File: src/rtl/mole_autoplayer_if.sv
// Mole autoplayer bus: game-side controls in, switch drive and stats out.
// master = game/host side, slave = autoplayer.
interface mole_autoplayer_if #(
   parameter int N = 8
);
   logic         pause;
   logic         enable;
   logic [N-1:0] led;
   logic [N-1:0] sw;
   logic [3:0]   round;
   logic [15:0]  press_count;
   logic [15:0]  skip_count;
   logic         busy;

   modport master (
      output pause, enable, led,
      input  sw, round, press_count, skip_count, busy
   );

   modport slave (
      input  pause, enable, led,
      output sw, round, press_count, skip_count, busy
   );
endinterface

File: src/rtl/mole_autoplayer.sv
// Whack-a-mole autoplayer: waits a reaction delay, presses the captured
// pattern for a hold window, rests for a gap, then advances the round.
module mole_autoplayer #(
   parameter int           N            = 8,
   parameter int           REACT_CYCLES = 40,
   parameter int           HOLD_CYCLES  = 40,
   parameter int           SKIP_ROUND   = 4,
   parameter logic [N-1:0] SEED         = N'(8),
   parameter int           MODE         = 0
) (
   input  logic          clk,
   input  logic          rst,
   mole_autoplayer_if.slave bus
);
   localparam int MAXC = (REACT_CYCLES > HOLD_CYCLES) ?
                         REACT_CYCLES : HOLD_CYCLES;
   localparam int W = $clog2(MAXC + 1);
   localparam logic [W-1:0] REACT_LD = W'(REACT_CYCLES - 1);
   localparam logic [W-1:0] HOLD_LD  = W'(HOLD_CYCLES - 1);

   typedef enum logic [1:0] {IDLE, REACT, PRESS, GAP} state_t;

   state_t       state;
   logic [W-1:0] cnt;
   logic [N-1:0] sw_q;
   logic [3:0]   round_q;
   logic [15:0]  press_q;
   logic [15:0]  skip_q;

   logic [N-1:0] low;
   logic [N-1:0] pat;
   logic         skip_now;
   logic         zero_miss;

   always_comb begin
      low       = bus.led & (~bus.led + N'(1));
      skip_now  = (SKIP_ROUND != 0) &&
                  ({28'd0, round_q} == SKIP_ROUND);
      zero_miss = (round_q != 4'd0) && !skip_now &&
                  (bus.led == '0);
      if (round_q == 4'd0)
         pat = SEED;
      else if (skip_now)
         pat = '0;
      else if (MODE == 1)
         pat = low;
      else
         pat = bus.led;
   end

   always_ff @(posedge clk or posedge rst) begin
      if (rst) begin
         state   <= IDLE;
         cnt     <= '0;
         sw_q    <= '0;
         round_q <= '0;
         press_q <= '0;
         skip_q  <= '0;
      end else if (!bus.pause) begin
         unique case (state)
            IDLE: begin
               if (bus.enable) begin
                  state <= REACT;
                  cnt   <= REACT_LD;
               end
            end
            REACT: begin
               if (cnt != '0) begin
                  cnt <= cnt - W'(1);
               end else if (zero_miss) begin
                  // no mole lit yet: wait another full reaction window
                  cnt <= REACT_LD;
               end else begin
                  state <= PRESS;
                  sw_q  <= pat;
                  cnt   <= HOLD_LD;
                  if (pat != '0) begin
                     if (press_q != 16'hFFFF)
                        press_q <= press_q + 16'd1;
                  end else if (skip_q != 16'hFFFF) begin
                     skip_q <= skip_q + 16'd1;
                  end
               end
            end
            PRESS: begin
               if (cnt != '0) begin
                  cnt <= cnt - W'(1);
               end else begin
                  state <= GAP;
                  sw_q  <= '0;
                  cnt   <= HOLD_LD;
               end
            end
            GAP: begin
               if (cnt != '0) begin
                  cnt <= cnt - W'(1);
               end else begin
                  state   <= IDLE;
                  round_q <= round_q + 4'd1;
               end
            end
            default: state <= IDLE;
         endcase
      end
   end

   assign bus.sw          = sw_q;
   assign bus.round       = round_q;
   assign bus.press_count = press_q;
   assign bus.skip_count  = skip_q;
   assign bus.busy        = (state != IDLE);
endmodule

File: src/flat_wrapper.sv
// flat-port wrapper written by rule: the top's interface ports become plain ports
module mole_autoplayer_flat 
#(
   parameter int           N            = 8,
   parameter int           REACT_CYCLES = 40,
   parameter int           HOLD_CYCLES  = 40,
   parameter int           SKIP_ROUND   = 4,
   parameter logic [N-1:0] SEED         = N'(8),
   parameter int           MODE         = 0
)
  (clk, rst, bus_pause, bus_enable, bus_led, bus_sw, bus_round, bus_press_count, bus_skip_count, bus_busy);
  mole_autoplayer_if #(.N(N)) bus_i ();
  input  logic clk;
  input  logic rst;
  input wire logic [$bits(bus_i.pause)-1:0] bus_pause;
  input wire logic [$bits(bus_i.enable)-1:0] bus_enable;
  input wire logic [$bits(bus_i.led)-1:0] bus_led;
  output wire logic [$bits(bus_i.sw)-1:0] bus_sw;
  output wire logic [$bits(bus_i.round)-1:0] bus_round;
  output wire logic [$bits(bus_i.press_count)-1:0] bus_press_count;
  output wire logic [$bits(bus_i.skip_count)-1:0] bus_skip_count;
  output wire logic [$bits(bus_i.busy)-1:0] bus_busy;
  assign bus_i.pause = bus_pause;
  assign bus_i.enable = bus_enable;
  assign bus_i.led = bus_led;
  assign bus_sw = bus_i.sw;
  assign bus_round = bus_i.round;
  assign bus_press_count = bus_i.press_count;
  assign bus_skip_count = bus_i.skip_count;
  assign bus_busy = bus_i.busy;
  mole_autoplayer #(.N(N), .REACT_CYCLES(REACT_CYCLES), .HOLD_CYCLES(HOLD_CYCLES), .SKIP_ROUND(SKIP_ROUND), .SEED(SEED), .MODE(MODE)) u_core (.clk(clk), .rst(rst), .bus(bus_i));
endmodule
File: config.mk
export PLATFORM = ihp-sg13g2
export DESIGN_NAME = mole_autoplayer_flat
export DESIGN_NICKNAME = d
export VERILOG_FILES = /design/src/rtl/mole_autoplayer_if.sv /design/src/rtl/mole_autoplayer.sv /design/src/flat_wrapper.sv
export SDC_FILE = /design/constraint.sdc
export NUM_CORES = 1
export LEC_CHECK = 0
export CORE_ASPECT_RATIO = 1.2
export CORE_MARGIN = 20
export CORE_UTILIZATION = 61
export DETAILED_ROUTE_END_ITERATION = 8
export DONT_BUFFER_PORTS = 1
export PLACE_DENSITY = 0.81
export SETUP_SLACK_MARGIN = 0.1
export SYNTH_ARGS = -nofsm -noshare
export SYNTH_HDL_FRONTEND = slang
export SYNTH_SLANG_ARGS = --single-unit
File: constraint.sdc
create_clock -name clk -period 1.65 [get_ports clk]
set_input_delay 0.33 -clock clk [delete_from_list [all_inputs] [get_ports clk]]
set_output_delay 0.33 -clock clk [all_outputs]
set_load 0.02 [all_outputs]
==> flow_summary.toml <==
[timing]
fin_skew_ns = 0.00535
rsz0062_at_grt = "false"
finalSetupViolations = 0
period_needed_ns = 1.42
hold_violations = 0
min_period_over_period = 0.863
fmax_mhz = 702
relSlewSlack = 0.884
tightest_slew_ns = 0.291
slew_viol_final = 0
setup_tns_ns = 0
drv_fanout = 0

[drt]
drc = 0
via_count = 1849
routed-wl-metal4_um = 54
first_iter_violations = 74
wl_metal2_um = 4230
routedWlPerCell_um = 26.1
wl_metal3_um = 3240
drtPass1Iterations = 4
vias_per_cell = 6.40
wirelength_um = 7530
postRouteAntennaNets = 0

[critical_path]
critPathArrivalTime_ns = 1.54
slowest_stage = "and4_2"
cp.required_ns = 1.77
cpMostUsedCell = "nor4_2"
cp-start-kind = "register"
cp_cell_sequence = "nor4_2, and4_2, nand2_2, buf_2, nor4_2, mux2_1"
slowest_delay_ns = 0.28
crit_type = "reg2reg"
crit_path_end_kind = "register"
worst-path-max-fanout = 8

[place]
place.detailed.hpwl_um = 5900
dpl.cell_count = 275
gp_congestion = 0.524
io_buffers = 0

[power_and_ir_drop]
pwr-share-comb = 0.117
p_sw_mw = 0.565
switching_share = 0.202
pwr-share-clk = 0.169
vdd_drop_max_mv = 5.91
intPower_mw = 2.23
leakage_nw = 159
pwr-share-seq = 0.714
pwr_density_cell_nw_per_um2 = 565

[global_route]
grt_pass1_wl_um = 12000
antenna_found_initial = 0
grt_use_total = 0.0668
grt_overflow_total = 0
grt_pass1_vias = 1904
grt_max_degree = 9

[run_status]
status = "finished clean"

[clock_network]
cts_buffers = 9
insertion_delay_ns = 0.23
clk_pin_slew_worst_paths_ns = 0.05
clk_path_buf_depth = 2
hold_buffers = 0
clockRootBuffer = "buf_4"
cts.sinks = 52
htreeDepth = 3
cts_tree = "done"

[yosys]
synth_flop_cell = "dfrbpq_1"
synth-seq-cells = 52
syn_nets = 268
postSynthAreaPerCell_um2 = 18.2
synthCells = 256
synth_cell_types = 32
ys_seq_area_frac = 0.547
ys.warnings.count = 1
synth_area_um2 = 4660

[final_layout]
diodes = 0
area_growth_pct = 6.16
layout.nets = 299
fillers = 347
stdcell_count = 289
drive_above_1_share = 0.0692

[floorplanning]
placementRows = 24
num_tap_cells = 0
die-area_um2 = 16300
core_area_um2 = 7190
ios = 57
initial_core_util = 0.648
fp.dieW_um = 120
dieHeight_um = 136

[run]
timing.max_cap.violations = 0

[min_path]
min_path_type = "in2reg"
[metrics by stage]
step | cell area (µm²) | setup WS (ns) | hold WS (ns) | utilization | power, mW
floorplan | 4660 | 0.202 | 0.281 | - | 2.24
global placement | 4780 | 0.239 | 0.299 | 0.665 | 2.34
detailed placement | 4780 | 0.160 | 0.313 | 0.665 | 2.34
CTS | 4930 | 0.141 | 0.195 | 0.687 | 2.81
global route | 4940 | 0.105 | 0.185 | 0.688 | 2.89
finish | 4940 | 0.226 | 0.203 | 0.688 | 2.79
[cell usage after synthesis, types with 2 or more instances]
cell type	number	area share
or2_1	4	0.0078
nand2b_1	5	0.0097
inv_1	10	0.012
nand4_1	16	0.037
and4_1	4	0.012
a21oi_1	5	0.0097
and2_1	8	0.016
nor4_2	3	0.014
nand3_1	19	0.037
nand2_1	32	0.050
nor4_1	9	0.021
xnor2_1	20	0.062
xor2_1	8	0.025
a21o_1	3	0.0082
mux2_1	4	0.016
and3_1	5	0.014
o21ai_1	18	0.035
dfrbpq_1	52	0.55
nor2_1	8	0.012
buf_2	4	0.0078
buf_1	3	0.0047
a22oi_1	2	0.0047
nor3_1	5	0.0097
[placed cells by master, fill, tap and decap left out, drive strengths merged]
master	count
a21o	3
a21oi	5
a221oi	1
a22oi	2
and2	8
and3	5
and4	5
buf	37
dfrbpq	52
inv	14
mux2	4
nand2	33
nand2b	5
nand3	19
nand3b	1
nand4	16
nor2	9
nor2b	1
nor3	6
nor4	12
o21ai	18
or2	4
or3	1
xnor2	20
xor2	8
[critical path: cells and delay by family, from the launching register on]
kind          cells  cell delay, ns
simple gates      4            0.78
buf+inv           1            0.14
flops             1            0.20
mux               1            0.19
[repair_timing]
| item | CTS | global route |
|---|---|---|
| setup buffers | 0 | 1 |
| hold endpoints to repair | 0 | 0 |
| endpoints found under the setup margin | 0 | 6 |
| gates resized for setup | 0 | 1 |
[cell type report]
type,instances,area [µm²],area share
clock buffers,9,131,0.0264
inverters,10,54.4,0.0110
flip-flops and latches,52,2550,0.515
clock inverters,4,21.8,0.00441
multi-input cells,186,1970,0.399
repair buffers,28,216,0.0437
[path summary, 6_finish.rpt]
| path | from | end | slack (ns) | depth (start not counted) |
|---|---|---|---|---|
| setup / recovery | u_core.cnt[3]$_DFFE_PP0P_ | u_core.bus.press_count[14]$_DFFE_PP0P_ | 0.23 | 6 |
| hold / removal | bus_led[7] | u_core.bus.sw[7]$_DFFE_PP0P_ | 0.20 | 2 |
| setup reg to reg | u_core.cnt[3]$_DFFE_PP0P_ | u_core.bus.press_count[14]$_DFFE_PP0P_ | 0.23 | 6 |
| hold reg to reg | u_core.cnt[3]$_DFFE_PP0P_ | u_core.cnt[3]$_DFFE_PP0P_ | 0.32 | 2 |
| max in group asynchronous | rst | u_core.bus.press_count[10]$_DFFE_PP0P_ | 0.86 | 3 |
| min in group asynchronous | rst | u_core.bus.skip_count[2]$_DFFE_PP0P_ | 0.34 | 1 |
[kinds of logic (layout without fill, tap and decap cells)]
kind of cell,count (synthesis),count (layout),synth area share
AO/OA/AOI/OAI,29,29,0.0608
flip-flops,52,52,0.547
buffers and inverters,18,51,0.0292
multiplexers,4,4,0.0156
XOR/XNOR,28,28,0.0873
AND/OR/NAND/NOR,125,125,0.260
[power groups by stage]
stage / clock, mW / sequential, mW / combinational, mW
6_report: 0.473 / 1.99 / 0.325
5_1_grt: 0.524 / 2.01 / 0.363
4_1_cts: 0.487 / 1.99 / 0.326
3_5_place_dp: 0 / 2.02 / 0.325
3_3_place_gp: 0 / 2.02 / 0.320
2_1_floorplan: 0 / 2.01 / 0.229
[registers in the layout (all words and copies together) (netlist names)]
| register | cells |
|---|---|
| u_core.state | 2 |
| u_core.bus.press_count | 16 |
| u_core.bus.skip_count | 16 |
| u_core.cnt | 6 |
| u_core.bus.sw | 8 |
| u_core.bus.round | 4 |
[per-layer routing]
metal / GRT usage / up-vias / part of all wire
Metal5: 0 / - / 0
Metal4: 0 / 0 / 0.0072
Metal3: 0.105 / 12 / 0.43
Metal2: 0.171 / 830 / 0.56
Metal1: - / 1007 / -
No activity file was read; power rests on OpenSTA's default activity.
